## src/rtl/arb_pkg.sv

```systemverilog
// Shared types and helpers for the 4-way round-robin arbiter: sizes, FSM
// state encoding and the rotate-priority winner search.
package arb_pkg;
  localparam int NREQ = 4;
  localparam int IDXW = 2;

  typedef enum logic [1:0] {
    IDLE = 2'b00,
    BUSY = 2'b01,
    TURN = 2'b10
  } state_e;

  // First requester at or after ptr, scanning ptr, ptr+1, ... modulo NREQ.
  // The scan runs backwards so that the last hit recorded is the nearest one.
  function automatic logic [IDXW-1:0] rr_winner(input logic [NREQ-1:0] req,
                                               input logic [IDXW-1:0] ptr);
    logic [IDXW-1:0] idx;
    logic [IDXW-1:0] win;
    win = ptr;
    for (int k = NREQ - 1; k >= 0; k--) begin
      idx = ptr + IDXW'(k);
      if (req[idx]) win = idx;
    end
    return win;
  endfunction
endpackage

```

## src/rtl/gnt_dec24.sv

```systemverilog
// 2-to-4 one-hot decoder with enable; all-zero output when disabled.
module gnt_dec24
  import arb_pkg::*;
(
  input  logic [IDXW-1:0] idx,
  input  logic            en,
  output logic [NREQ-1:0] onehot
);
  always_comb begin
    onehot = '0;
    if (en) onehot[idx] = 1'b1;
  end
endmodule

```

## src/rtl/rr_arb4_ctrl.sv

```systemverilog
// Four-requester round-robin arbiter with a one-cycle turnaround and optional
// hold-timeout preemption. Define RR_ARB4_STATS_EN to add per-requester grant counters.
module rr_arb4_ctrl
  import arb_pkg::*;
#(
  parameter int HOLD_MAX = 8,
  parameter int CNTW     = 4
) (
  input  logic        CLK,
  input  logic        RSTB,
  input  logic [3:0]  REQ,
`ifdef RR_ARB4_STATS_EN
  input  logic        STAT_CLR,
  output logic [31:0] GCNT,
`endif
  output logic [3:0]  GNT,
  output logic [1:0]  GIDX,
  output logic        VALID,
  output logic        PREEMPT,
  output logic [1:0]  STATE_DBG
);
  localparam logic [CNTW-1:0] CNT_MAX    = '1;
  localparam logic [CNTW-1:0] HOLD_LAST  = CNTW'((HOLD_MAX > 0) ? HOLD_MAX - 1 : 0);
  localparam bit              PREEMPT_EN = (HOLD_MAX > 0);

  state_e          state_q, state_d;
  logic [IDXW-1:0] ptr_q, ptr_d;
  logic [IDXW-1:0] gidx_q, gidx_d;
  logic [CNTW-1:0] cnt_q, cnt_d;
  logic            preempt_q, preempt_d;
  logic [IDXW-1:0] win;
  logic            others_pending;
  logic            enter_busy;

  always_comb begin
    state_d        = state_q;
    ptr_d          = ptr_q;
    gidx_d         = gidx_q;
    cnt_d          = cnt_q;
    preempt_d      = 1'b0;
    win            = rr_winner(REQ, ptr_q);
    others_pending = |(REQ & ~(NREQ'(1) << gidx_q));
    case (state_q)
      IDLE, TURN: begin
        // TURN sees the pointer already advanced past the previous holder.
        if (|REQ) begin
          state_d = BUSY;
          gidx_d  = win;
          cnt_d   = '0;
        end else begin
          state_d = IDLE;
        end
      end
      BUSY: begin
        cnt_d = (cnt_q == CNT_MAX) ? cnt_q : cnt_q + 1'b1;
        if (!REQ[gidx_q]) begin
          state_d = TURN;
          ptr_d   = gidx_q + 1'b1;
        end else if (PREEMPT_EN && (cnt_q == HOLD_LAST) && others_pending) begin
          state_d   = TURN;
          ptr_d     = gidx_q + 1'b1;
          preempt_d = 1'b1;
        end
      end
      default: state_d = IDLE;
    endcase
    enter_busy = (state_q != BUSY) && (state_d == BUSY);
  end

`ifdef RR_ARB4_STATS_EN
  logic [3:0][7:0] gcnt_q, gcnt_d;

  always_comb begin
    gcnt_d = gcnt_q;
    if (STAT_CLR) begin
      gcnt_d = '0;
    end else if (enter_busy && (gcnt_q[gidx_d] != 8'hFF)) begin
      gcnt_d[gidx_d] = gcnt_q[gidx_d] + 8'd1;
    end
  end

  assign GCNT = gcnt_q;
`else
  logic unused_enter_busy;
  assign unused_enter_busy = enter_busy;
`endif

  always_ff @(posedge CLK or negedge RSTB) begin
    if (!RSTB) begin
      state_q   <= IDLE;
      ptr_q     <= '0;
      gidx_q    <= '0;
      cnt_q     <= '0;
      preempt_q <= 1'b0;
`ifdef RR_ARB4_STATS_EN
      gcnt_q    <= '0;
`endif
    end else begin
      state_q   <= state_d;
      ptr_q     <= ptr_d;
      gidx_q    <= gidx_d;
      cnt_q     <= cnt_d;
      preempt_q <= preempt_d;
`ifdef RR_ARB4_STATS_EN
      gcnt_q    <= gcnt_d;
`endif
    end
  end

  // PREEMPT is registered, so its pulse lands on the TURN cycle that follows the timeout.
  assign GIDX      = gidx_q;
  assign VALID     = (state_q == BUSY);
  assign PREEMPT   = preempt_q;
  assign STATE_DBG = state_q;

  gnt_dec24 u_dec (
    .idx    (gidx_q),
    .en     (VALID),
    .onehot (GNT)
  );
endmodule

```

## config.mk

```make
export PLATFORM = ihp-sg13g2
export DESIGN_NAME = rr_arb4_ctrl
export DESIGN_NICKNAME = d
export VERILOG_FILES = /design/src/rtl/arb_pkg.sv /design/src/rtl/gnt_dec24.sv /design/src/rtl/rr_arb4_ctrl.sv
export SDC_FILE = /design/constraint.sdc
export NUM_CORES = 1
export LEC_CHECK = 0
export ABC_AREA = 1
export BUFFER_PORTS_ARGS = -buffer_cell sg13g2_buf_2
export CAP_MARGIN = 15
export CORE_AREA = 18 18 81 84
export DETAILED_ROUTE_END_ITERATION = 8
export DIE_AREA = 0 0 99 102
export GPL_ROUTABILITY_DRIVEN = 0
export GPL_TIMING_DRIVEN = 0
export SLEW_MARGIN = 20
export SYNTH_ARGS = -nofsm -noshare
export SYNTH_HDL_FRONTEND = slang
export SYNTH_SLANG_ARGS = --single-unit
```

## constraint.sdc

```tcl
create_clock -name CLK -period 0.87 [get_ports CLK]
set_input_delay 0.087 -clock CLK [delete_from_list [all_inputs] [get_ports CLK]]
set_output_delay 0.087 -clock CLK [all_outputs]
set_load 0.02 [all_outputs]
```

After elaboration in Yosys (flattened, before gate mapping)
Cells that the tools add are included.
{ "totals": {"output_inout_bits": 10, "elab_cells": 66, "ff_bits": 11, "input_bits": 6} }
{ "op_classes": {"mux": 29, "bitwise_logic": 2, "shifts": 1, "magnitude_cmp": 6, "addsub": 5, "n_reduce_logical": 10, "n_eq_ne": 8} }
{ "ops": {"columns": ["op", "n"], "rows": [
  ["$mux 2", 8],
  ["$lt 2x3->1 const B", 5],
  ["$mux 4", 3],
  ["$bmux 1 s2", 5],
  ["$mux 1", 10],
  ["$pmux 4 s2", 1],
  ["$reduce_or 4->1", 2],
  ["$add 2x1->2 const B", 2],
  ["$add 2x2->2 const B", 2],
  ["$add 4x1->4 const B", 1],
  ["$and 4x4->4", 1],
  ["$eq 4x3->1 const B", 1],
  ["$eq 4x4->1 const B", 1],
  ["$ne 2x2->1 const B", 2],
  ["$not 4->4", 1],
  ["$pmux 2 s2", 1],
  ["$reduce_and 2->1", 2],
  ["$shl 1x2->4 const A", 1],
  ["$ne 3x2->1 const B", 1],
  ["$reduce_and 3->1", 1],
  ["$demux 1 s2", 1],
  ["$eq 2x1->1 const B", 1],
  ["$eq 2x2->1 const B", 1],
  ["$ge 2x1->1 const B", 1],
  ["5 further kinds", 6]
]} }

Logic depth before layout (Yosys ltp)
Gate-level depths: netlist of run 1.
{ "logic_depth": {"word_depth": 8, "mapped_depth": 12, "depth_no_buf": 11} }

Hierarchy
A second synthesis of run 1 with hierarchy kept.
{ "hier_totals": {"hier_cells": 116, "area_unflattened_um2": 1426.0} }
{ "modules_own_cells": {"columns": ["module", "instances", "cells_each", "area_each_um2", "seq_area_each_um2"], "rows": [
  ["rr_arb4_ctrl", 1, 108, 1346.1, 538.9],
  ["gnt_dec24", 1, 8, 79.8, 0.0]
]} }

Least setup slack after synthesis of run 1
Ideal clock, no wire load.
{ "synth_timing": {"kind": "register -> register", "start": "register state_q[0] (netlist: STATE_DBG[0])", "end": "register ptr_q[1]", "path_stages_with_launch": 9, "n_path_buf": 0, "required_ns": 0.751, "arrival_ns": 0.829, "period_less_slack_ns": 0.948, "setup_ns": 0.119, "path_slack_ns": -0.078, "path_cell_list": "dfrbpq_1 > inv_1 > nor2_2 > inv_2 > nor2_2 > nand2_2 > nand2_2 > nand2_1 > nand2_1"} }
{ "synth_via": {"elab_chain_cells": 2} }
{ "synth_lines": {"columns": ["element", "line_no", "text"], "rows": [
  ["from (decl)", "rr_arb4_ctrl.sv:26", "state_e state_q, state_d;"],
  ["from (signal assigned)", "rr_arb4_ctrl.sv:99", "state_q <= state_d;"],
  ["$eq 2x1->1", null, null],
  ["named net VALID", "rr_arb4_ctrl.sv:18", "output logic VALID,"],
  ["$reduce_and 2->1 (no source line)", null, null],
  ["to (signal assigned)", "rr_arb4_ctrl.sv:100", "ptr_q <= ptr_d;"],
  ["to (decl)", "rr_arb4_ctrl.sv:27", "logic [IDXW-1:0] ptr_q, ptr_d;"]
]} }
The timed path passes the listed nets, and every way through them passes these cells.
A chain may end at the register's enable or synchronous reset.

Worst setup path in the final report of run 1
{ "layout_timing": {"start": "register ptr_q[0]", "end": "register gidx_q[0] (netlist: GIDX[0])"} }
{ "layout_via": {"elab_chain_cells": 7, "elab_cells_between_ends": 15, "cone_classes": "add/sub: 3; mux: 12"} }
{ "layout_lines": {"columns": ["element", "line_no", "text"], "rows": [
  ["$add 2x2->2", "arb_pkg.sv:21", "idx = ptr + IDXW'(k);"],
  ["$bmux 1 s2", "arb_pkg.sv:22", "if (req[idx]) win = idx;"],
  ["$mux 1 (implied by the code)", "arb_pkg.sv:22", null],
  ["$mux 2 (3 in a row)", "arb_pkg.sv:22", null],
  ["$mux 2 *", "arb_pkg.sv:22", null],
  ["to (signal assigned)", "rr_arb4_ctrl.sv:101", "gidx_q <= gidx_d;"],
  ["to (decl)", "rr_arb4_ctrl.sv:28", "logic [IDXW-1:0] gidx_q, gidx_d;"]
]} }
Mark *: on every way between the ends. The rest lies on a longest branch, timed or not. The select of a mux whose other input is x is not followed.

==> summary.txt, run 1 <==
Status
  • Outcome: complete, but fails checks
  • Failing checks: setup timing

Place
  • DPL Wire Length: 2120 um
  • Cells after DPL: 130
  • Setup WS pre-CTS: -0.312 ns
  • Number of port buffers: 15

Flow run
  • Max-Cap Viols: 0

Clock network
  • CTS max path bufs: 2
  • CTS tree: done
  • CTS Root Cell: buf_2
  • H-tree depth: 1
  • Hold_buf cts: 0
  • Skew-Pair Late Insertion Delay: 0.17 ns
  • CTS sink cnt: 11
  • CTS Buf Count: 3
  • Worst-path clk slew: 0.07 ns

Detailed routing
  • Metal4 Wirelength: 65 um
  • WL final: 3270 um
  • First-pass DRT Iterations: 4
  • Metal3 WL: 1200 um
  • Routed length per instance: 19.9 um
  • Total number of vias: 855
  • Initial DRC Count: 48
  • Antenna Nets Post-Route: 0
  • Drc violations: 0
  • Wire length on Metal2: 2000 um
  • DR top layer: Metal4
  • Vias/cell: 5.21

Synth
  • Sequential-to-total area share from yosys stat: 38.7%
  • Mean area per synthesized cell: 12.4 um^2
  • Mapped Nets: 118
  • Post-Syn Instances: 112
  • Synth unique cells: 20
  • Ys Warns: 1
  • FF+latch count, synth: 11
  • Mapped Area: 1390 um^2
  • Main flop type after synthesis: dfrbpq_1

Timing
  • Max Slew Vio Count: 0
  • Fin. Hold Viols: 0
  • Worst Max-Slew Pin Slew: 0.220 ns
  • Setup ws final: -0.0845 ns
  • TNS Setup: -0.381 ns
  • Fin crit period: 0.954 ns
  • Slew Limit Headroom: 91.2%
  • Crit share post-route: 110%
  • Max-fanout violation count: 0
  • Final setup fails: 12
  • Clock Skew: 0.00450 ns
  • RSZ-0062 raised after global routing: yes
  • Fmax: 1050 MHz

Worst setup path
  • Crit Path Category: flop to flop
  • Slowest-stage cell, CP: dfrbpq_2
  • CP delay by family, top: simple AND/OR/NAND/NOR gates
  • Slowest stage delay, CP: 0.22 ns
  • CP endpoint kind: flop
  • Maximum fanout along the worst path: 8
  • Crit path buffers/inverters: 1
  • Most used cell, CP: nand2_2
  • Cell Chain, Critical Path: buf_16 > xnor2_1 > nand2_1 > nand2_2 > nand2_2 > nand2_2 > nand2_2 > nand2_2 > nand3_1 > nand2_1
  • Critical Path Source Type: flop
  • CP required: 0.93 ns
  • CP Data Arrival Time: 1.01 ns

Finish
  • Final net count: 171
  • Most common cell after layout, fill and taps aside: buf_1
  • Diodes inserted: 0
  • Fraction of layout cells with a size suffix above 1: 48.2%
  • Core Util, Final: 51.4%
  • Layout area overhead: 48.0%
  • Final std cells w/o fill: 164
  • Commonest non-fill, non-tap cells in the layout: buf_1 (25), buf_2 (21), nand2_2 (20)

Floorplan
  • CORE AREA: 4010 um^2
  • DIE WIDTH: 99 um
  • # IOs: 16
  • Num tapcells: 0
  • Rows: 17
  • Die area: 10100 um^2
  • Die Span Y: 102 um
  • Initial Utilization: 34.7%

GRT
  • Largest net degree at the start of global routing: 9
  • Initial antenna violation count: 0
  • Number of global-route vias before repair: 883
  • Total track usage: 4.64%
  • Grt total ovfl: 0
  • First-pass GRT wire length: 5280 um

Pwr
  • Leak pwr: 131 nW
  • Pwr dens: 1650 nW/um^2
  • Worst vdd ir: 8.16 mV

Min path
  • Worst min path class: primary input to flop
==> metal layers <==
metal	vias to the layer above	GRT usage, %
Metal5	-	0
Metal4	0	0
Metal2	366	12.9
Metal3	18	6.32
Metal1	471	-
==> worst paths after layout <==
kind	startpoint	endpoint	slack (ns)	depth (start not counted)
worst min register to register	cnt_q[2]	cnt_q[2]	0.32	2
worst max-delay path	ptr_q[0]	GIDX[0]	-0.08	10
max in group asynchronous	RSTB	GIDX[0]	0.36	3
worst max register to register	ptr_q[0]	GIDX[0]	-0.08	10
min in group asynchronous	RSTB	cnt_q[1]	0.22	2
worst min-delay path	REQ[0]	cnt_q[1]	0.20	4
==> cells in the mapped netlist (2+ instances only) <==
cell	instances	area [um^2]
o21ai_1	5	45.4
nand2_1	29	210
nor2_1	16	116
nand3_1	7	63.5
inv_4	2	21.8
dfrbpq_1	11	539
nor2_2	2	21.8
inv_1	11	59.9
nor2b_1	2	18.1
nor3_1	4	36.3
a21oi_1	6	54.4
nand2_2	7	76.2
a22oi_1	3	32.5
==> where the power goes <==
| part | switching (mW) | internal, mW | total [mW] |
|---|---|---|---|
| logic | 1.12 | 0.958 | 2.08 |
| clock network | 0.113 | 0.0725 | 0.185 |
| registers | 0.148 | 0.993 | 1.14 |
==> stage by stage <==
| step | total power, mW | instance area (um^2) | hold WS, ns |
|---|---|---|---|
| 6_report | 3.40 | 2060 | 0.204 |
| 5_1_grt | 3.67 | 2060 | 0.203 |
| 4_1_cts | 3.05 | 1900 | 0.191 |
| 3_5_place_dp | 2.46 | 1560 | 0.285 |
| 3_3_place_gp | 2.42 | 1540 | 0.280 |
| 2_1_floorplan | 2.09 | 1410 | 0.184 |
==> worst register-to-register path, stage delays in order (launching register included) <==
cell      delay (ns)
dfrbpq_2        0.22
buf_16          0.09
xnor2_1         0.13
nand2_1         0.09
nand2_2         0.04
nand2_2         0.05
nand2_2         0.04
nand2_2         0.04
nand2_2         0.03
nand3_1         0.06
nand2_1         0.04
==> layout make-up <==
cell class / count / area [um^2]
fillers: 271 / 1950
multi-input cells: 86 / 860
flip-flops and latches: 11 / 552
repair buffers: 49 / 499
inverters: 14 / 116
clock buffers: 3 / 27.2
clock inverters: 1 / 5.44
==> cell families (layout without fill, tap and decap cells) <==
group           Yosys count  count (layout)  share of synthesized area, %
simple gates             68              68                          39.6
xor+xnor                  2               2                          2.09
compound gates           16              16                          11.5
buf+inv                  15              67                          8.08
flops                    11              11                          38.7
==> sequential cells by signal, summed over array words and instances (netlist names) <==
register,flops
GIDX,2
cnt_q,4
PREEMPT,1
ptr_q,2
STATE_DBG,2
==> repair_timing <==
item / CTS / global route
setup buffers: 27 / 5
resized for setup: 29 / 23
gates cloned: 0 / 0
setup endpoints to repair: 14 / 16
pin swaps: 14 / 8
No activity file was read; power rests on OpenSTA's default activity.
==> inputs of run 2 (changes only) <==
==> constraint.sdc (replaced) <==
create_clock -name CLK -period 0.8 [get_ports CLK]
set_input_delay 0.08 -clock CLK [delete_from_list [all_inputs] [get_ports CLK]]
set_output_delay 0.08 -clock CLK [all_outputs]
set_load 0.02 [all_outputs]
==> run 2 against run 1 <==
  * Largest power group unchanged
  * Critical path type unchanged
  * Critical endpoint unchanged
  * Clock power up 9%
  * The flow still finishes with violations (setup timing)
  * First-iteration DRC count up 21%
  * Global-route usage up 0.49 points
  * Final cell count up 2.4%
==> summary.txt, run 2 (synthesized netlist as in run 1, its figures left out) <==
Finish
  • Commonest non-fill, non-tap cells in the layout: buf_1 (31), buf_2 (20), nand2_2 (19)
  • Final net count: 175
  • Largest reg by FF count: cnt_q
  • Layout area overhead: 49.0%
  • Fraction of layout cells with a size suffix above 1: 45.8%
  • Filler cell count: 248
  • Number of flip-flops in the largest register: 4
  • Core Util, Final: 51.7%
  • Final instance area: 2070 um^2
  • Diodes inserted: 0
  • Most common cell after layout, fill and taps aside: buf_1

Floorplan
  • DIE WIDTH: 99 um
  • Rows: 17
  • Die Span Y: 102 um
  • # IOs: 16
  • Num tapcells: 0
  • CORE AREA: 4010 um^2
  • Die area: 10100 um^2
  • Initial Utilization: 34.7%

Clock network
  • H-tree depth: 1
  • CTS Root Cell: buf_2
  • CTS Buf Count: 3
  • CTS max path bufs: 2
  • CTS sink cnt: 11
  • CTS tree: done
  • Worst-path clk slew: 0.07 ns
  • Skew-Pair Late Insertion Delay: 0.17 ns

Timing
  • Max-fanout violation count: 0
  • Worst Max-Slew Pin Slew: 0.250 ns
  • Fin. Hold Viols: 0
  • Clock Skew: 0.00633 ns
  • Fin crit period: 0.965 ns
  • Final setup fails: 15
  • Slew Limit Headroom: 90.0%
  • RSZ-0062 raised after global routing: yes
  • Fmax: 1040 MHz
  • Setup ws final: -0.165 ns
  • Max Slew Vio Count: 0
  • TNS Setup: -1.74 ns
  • Crit share post-route: 121%

Worst setup path
  • Slowest-stage cell, CP: dfrbpq_2
  • Cell Chain, Critical Path: buf_16 > xnor2_1 > nand2_1 > nand2_2 > nand2_2 > nand2_2 > nand2_2 > nand2_2 > nand3_1 > nand2_1
  • Crit Path Category: flop to flop
  • CP delay by family, top: simple AND/OR/NAND/NOR gates
  • CP Data Arrival Time: 1.02 ns
  • Maximum fanout along the worst path: 8
  • CP endpoint kind: flop
  • CP required: 0.85 ns
  • Critical Path Source Type: flop
  • Slowest stage delay, CP: 0.22 ns
  • Most used cell, CP: nand2_2
  • Crit path buffers/inverters: 1

Place
  • Cell Area, Placed: 1570 um^2
  • Number of port buffers: 15
  • Setup WS pre-CTS: -0.361 ns
  • DPL Wire Length: 2160 um

Min path
  • Worst min path class: primary input to asynchronous set/reset pin

GRT
  • Total track usage: 5.13%
  • Number of global-route vias before repair: 915
  • Initial antenna violation count: 0
  • Largest net degree at the start of global routing: 9
  • Grt total ovfl: 0
  • First-pass GRT wire length: 5770 um

Detailed routing
  • Total number of vias: 887
  • Initial DRC Count: 58
  • Vias/cell: 5.28
  • Antenna Nets Post-Route: 0
  • First-pass DRT Iterations: 4
  • WL final: 3540 um
  • Drc violations: 0
  • Routed length per instance: 21.0 um

Flow run
  • Max-Cap Viols: 0

Status
  • Outcome: complete, but fails checks
  • Failing checks: setup timing

Pwr
  • Leak pwr: 132 nW
  • Worst vdd ir: 26.5 mV
  • Tot Pwr: 3.76 mW
  • Pwr dens: 1810 nW/um^2
==> run 2: cell type report <==
type	instances	area, um^2	share of cell area (%)
clock buffer	3	27.2	1.31
clock inverter	1	5.44	0.262
inverter	14	105	5.07
multi-input combinational	86	865	41.7
sequential	11	552	26.6
timing repair buffer	53	519	25.0
==> run 2: timing repair <==
| action | CTS | global route |
|---|---|---|
| hold buffers | 0 | 0 |
| setup endpoints to repair | 16 | 16 |
| gates resized for setup | 30 | 21 |
| setup buffers | 32 | 10 |
| pin swaps | 12 | 11 |
==> run 2: final timing paths <==
kind	startpoint	end	slack (ns)	cells after the start
worst min-delay path	RSTB	cnt_q[1]	0.11	1
worst max-delay path	ptr_q[0]	GIDX[0]	-0.16	10
worst min register to register	cnt_q[2]	cnt_q[2]	0.31	2
worst max register to register	ptr_q[0]	GIDX[0]	-0.16	10
max in group asynchronous	RSTB	STATE_DBG[1]	0.36	2
min in group CLK	REQ[0]	cnt_q[1]	0.19	4
==> run 2: worst register-to-register path, delay by kind of cell (launching register included) <==
| kind | cells | stage delay, ns |
|---|---|---|
| AND/OR/NAND/NOR | 8 | 0.40 |
| XOR/XNOR | 1 | 0.14 |
| flip-flops | 1 | 0.22 |
| buffers and inverters | 1 | 0.09 |
==> run 2: per-layer routing <==
metal,GRT usage (%),part of all wire [%],routed length [um],vias up
Metal5,0,0,0,-
Metal4,0.376,6.5,231,0
Metal3,6.28,34,1190,41
Metal2,14.8,60,2110,367
Metal1,-,-,-,479
==> run 2: power by group <==
part / internal, mW / switching [mW] / total, mW
sequential: 1.08 / 0.156 / 1.24
clock: 0.0789 / 0.122 / 0.201
combinational: 1.06 / 1.26 / 2.32
==> run 2: through the flow <==
stage / hold WS [ns] / std cells
after global routing: 0.101 / 168
after floorplan: 0.177 / 112
final: 0.114 / 168
after CTS: 0.110 / 163
after global placement: 0.280 / 127
after detailed placement: 0.287 / 129
==> inputs of run 3 (changes only) <==
--- a/config.mk
+++ b/config.mk
@@ -8,9 +8,10 @@
 export ABC_AREA = 1
 export BUFFER_PORTS_ARGS = -buffer_cell sg13g2_buf_2
 export CAP_MARGIN = 15
-export CORE_AREA = 18 18 81 84
+export CORE_AREA = 24 24 87 90
+export CTS_BUF_LIST = sg13g2_buf_4
 export DETAILED_ROUTE_END_ITERATION = 8
-export DIE_AREA = 0 0 99 102
+export DIE_AREA = 0 0 111 114
 export GPL_ROUTABILITY_DRIVEN = 0
 export GPL_TIMING_DRIVEN = 0
 export SLEW_MARGIN = 20
==> constraint.sdc (replaced) <==
create_clock -name CLK -period 0.8 [get_ports CLK]
set_input_delay 0.04 -clock CLK [delete_from_list [all_inputs] [get_ports CLK]]
set_output_delay 0.04 -clock CLK [all_outputs]
set_load 0.02 [all_outputs]
==> run 3 against run 2 <==
  * The run still ends with setup timing unresolved
  * Clock-buffer cell count unchanged
  * Worst setup slack improved by 0.0089 ns
  * Register-to-register slack about the same
  * Sequential power hardly changed
  * Non-clock buffer count fell by 1
  * Combinational power barely moved
  * Sequential share of layout area down 0.28 points
  * Global-route usage fell by 1.3 points
  * Hold slack worse by 0.041 ns
  * Critical endpoint unchanged
  * Largest cell class unchanged
==> summary.txt, run 3 (synthesized netlist as in run 1, its figures left out) <==
Place
  • Number of port buffers: 15
  • Cells after DPL: 129
  • DPL Wire Length: 2230 um
  • Setup WS pre-CTS: -0.358 ns

GRT
  • Number of global-route vias before repair: 909
  • Initial antenna violation count: 0
  • Grt total ovfl: 0
  • Total track usage: 3.87%
  • Largest net degree at the start of global routing: 9
  • First-pass GRT wire length: 5390 um

Timing
  • Fin crit period: 0.956 ns
  • Slew Limit Headroom: 90.9%
  • Fmax: 1050 MHz
  • Fin. Hold Viols: 0
  • Final setup fails: 15
  • Setup ws final: -0.156 ns
  • RSZ-0062 raised after global routing: yes
  • Worst Max-Slew Pin Slew: 0.228 ns
  • Clock Skew: 0.00140 ns
  • Max Slew Vio Count: 0
  • TNS Setup: -1.22 ns
  • Max-fanout violation count: 0
  • Crit share post-route: 119%

Detailed routing
  • Total number of vias: 893
  • Routed length per instance: 20.8 um
  • Initial DRC Count: 63
  • Metal3 WL: 1390 um
  • Wire length on Metal2: 1910 um
  • DR top layer: Metal4
  • Metal4 Wirelength: 172 um
  • WL final: 3470 um
  • First-pass DRT Iterations: 4
  • Vias/cell: 5.35
  • Antenna Nets Post-Route: 0
  • Drc violations: 0

Clock network
  • Skew-Pair Late Insertion Delay: 0.17 ns
  • CTS sink cnt: 11
  • CTS Root Cell: buf_4
  • Worst-path clk slew: 0.04 ns
  • CTS Buf Count: 3
  • H-tree depth: 1
  • CTS max path bufs: 2
  • CTS tree: done

Worst setup path
  • Crit Path Category: flop to flop
  • R2R depth: 11
  • Most used cell, CP: nand2_1
  • Slowest-stage cell, CP: dfrbpq_2
  • Maximum fanout along the worst path: 8
  • CP required: 0.86 ns
  • CP delay by family, top: simple AND/OR/NAND/NOR gates
  • CP Data Arrival Time: 1.01 ns
  • Cell depth of the worst setup path: 11
  • Cell Chain, Critical Path: buf_16 > inv_4 > nor2_1 > nor3_2 > nor2_1 > nand2_2 > nand2_2 > nand2_1 > nand2_1 > nand3_1 > nand2_1
  • Crit path buffers/inverters: 2
  • Critical Path Source Type: flop
  • Slowest stage delay, CP: 0.21 ns
  • CP endpoint kind: flop

Pwr
  • Pwr dens: 1810 nW/um^2
  • Worst vdd ir: 13.4 mV
  • Leak pwr: 124 nW
  • Tot Pwr: 3.80 mW

Floorplan
  • Die area: 12700 um^2
  • Num tapcells: 0
  • Die Span Y: 114 um
  • # IOs: 16
  • CORE AREA: 3800 um^2
  • Rows: 16
  • Initial Utilization: 36.6%
  • DIE WIDTH: 111 um

Finish
  • Final std cells w/o fill: 167
  • Most common cell after layout, fill and taps aside: buf_1
  • Final net count: 174
  • Layout area overhead: 50.6%
  • Largest reg by FF count: cnt_q
  • Fraction of layout cells with a size suffix above 1: 43.1%
  • Diodes inserted: 0
  • Core Util, Final: 55.1%
  • Number of flip-flops in the largest register: 4
  • Commonest non-fill, non-tap cells in the layout: buf_1 (31), nand2_1 (20), nand2_2 (16)

Status
  • Failing checks: setup timing
  • Outcome: complete, but fails checks

Min path
  • Worst min path class: primary input to asynchronous set/reset pin

Flow run
  • Max-Cap Viols: 0
==> run 3: report_power, final <==
| part | internal [mW] | switching [mW] |
|---|---|---|
| clock | 0.142 | 0.124 |
| combinational | 1.09 | 1.21 |
| sequential | 1.08 | 0.153 |
==> run 3: path summary, 6_finish.rpt <==
| check | start | end | slack [ns] |
|---|---|---|---|
| worst max-delay path | ptr_q[0] | GIDX[0] | -0.16 |
| worst min-delay path | RSTB | ptr_q[1] | 0.07 |
| worst max register to register | ptr_q[0] | GIDX[0] | -0.16 |
| worst min register to register | cnt_q[2] | cnt_q[2] | 0.30 |
| max in group asynchronous | RSTB | STATE_DBG[1] | 0.43 |
| min in group CLK | REQ[0] | cnt_q[1] | 0.17 |
==> run 3: layer usage <==
| layer | GRT usage (%) | vias up |
|---|---|---|
| Metal1 | - | 478 |
| Metal2 | 9.80 | 386 |
| Metal3 | 5.83 | 29 |
| Metal4 | 0.463 | 0 |
| Metal5 | 0 | - |
==> run 3: what timing repair did <==
item / in CTS / in global routing
hold buffers: 0 / 0
cloned: 0 / 0
pin swaps: 14 / 14
resized for setup: 33 / 12
setup buffers: 34 / 8
endpoints found under the setup margin: 15 / 16
==> run 3: stage by stage <==
stage	area [um^2]	hold WS (ns)
floorplan	1420	0.137
global placement	1550	0.282
detailed placement	1570	0.252
CTS	1960	0.0673
global route	2100	0.0660
finish	2100	0.0722
==> run 3: layout make-up <==
class,count,area (um^2)
multi-input combinational,86,844
timing repair buffer,52,546
inverter,14,105
clock inverter,1,5.44
fill,212,1710
clock buffer,3,43.5
sequential,11,552
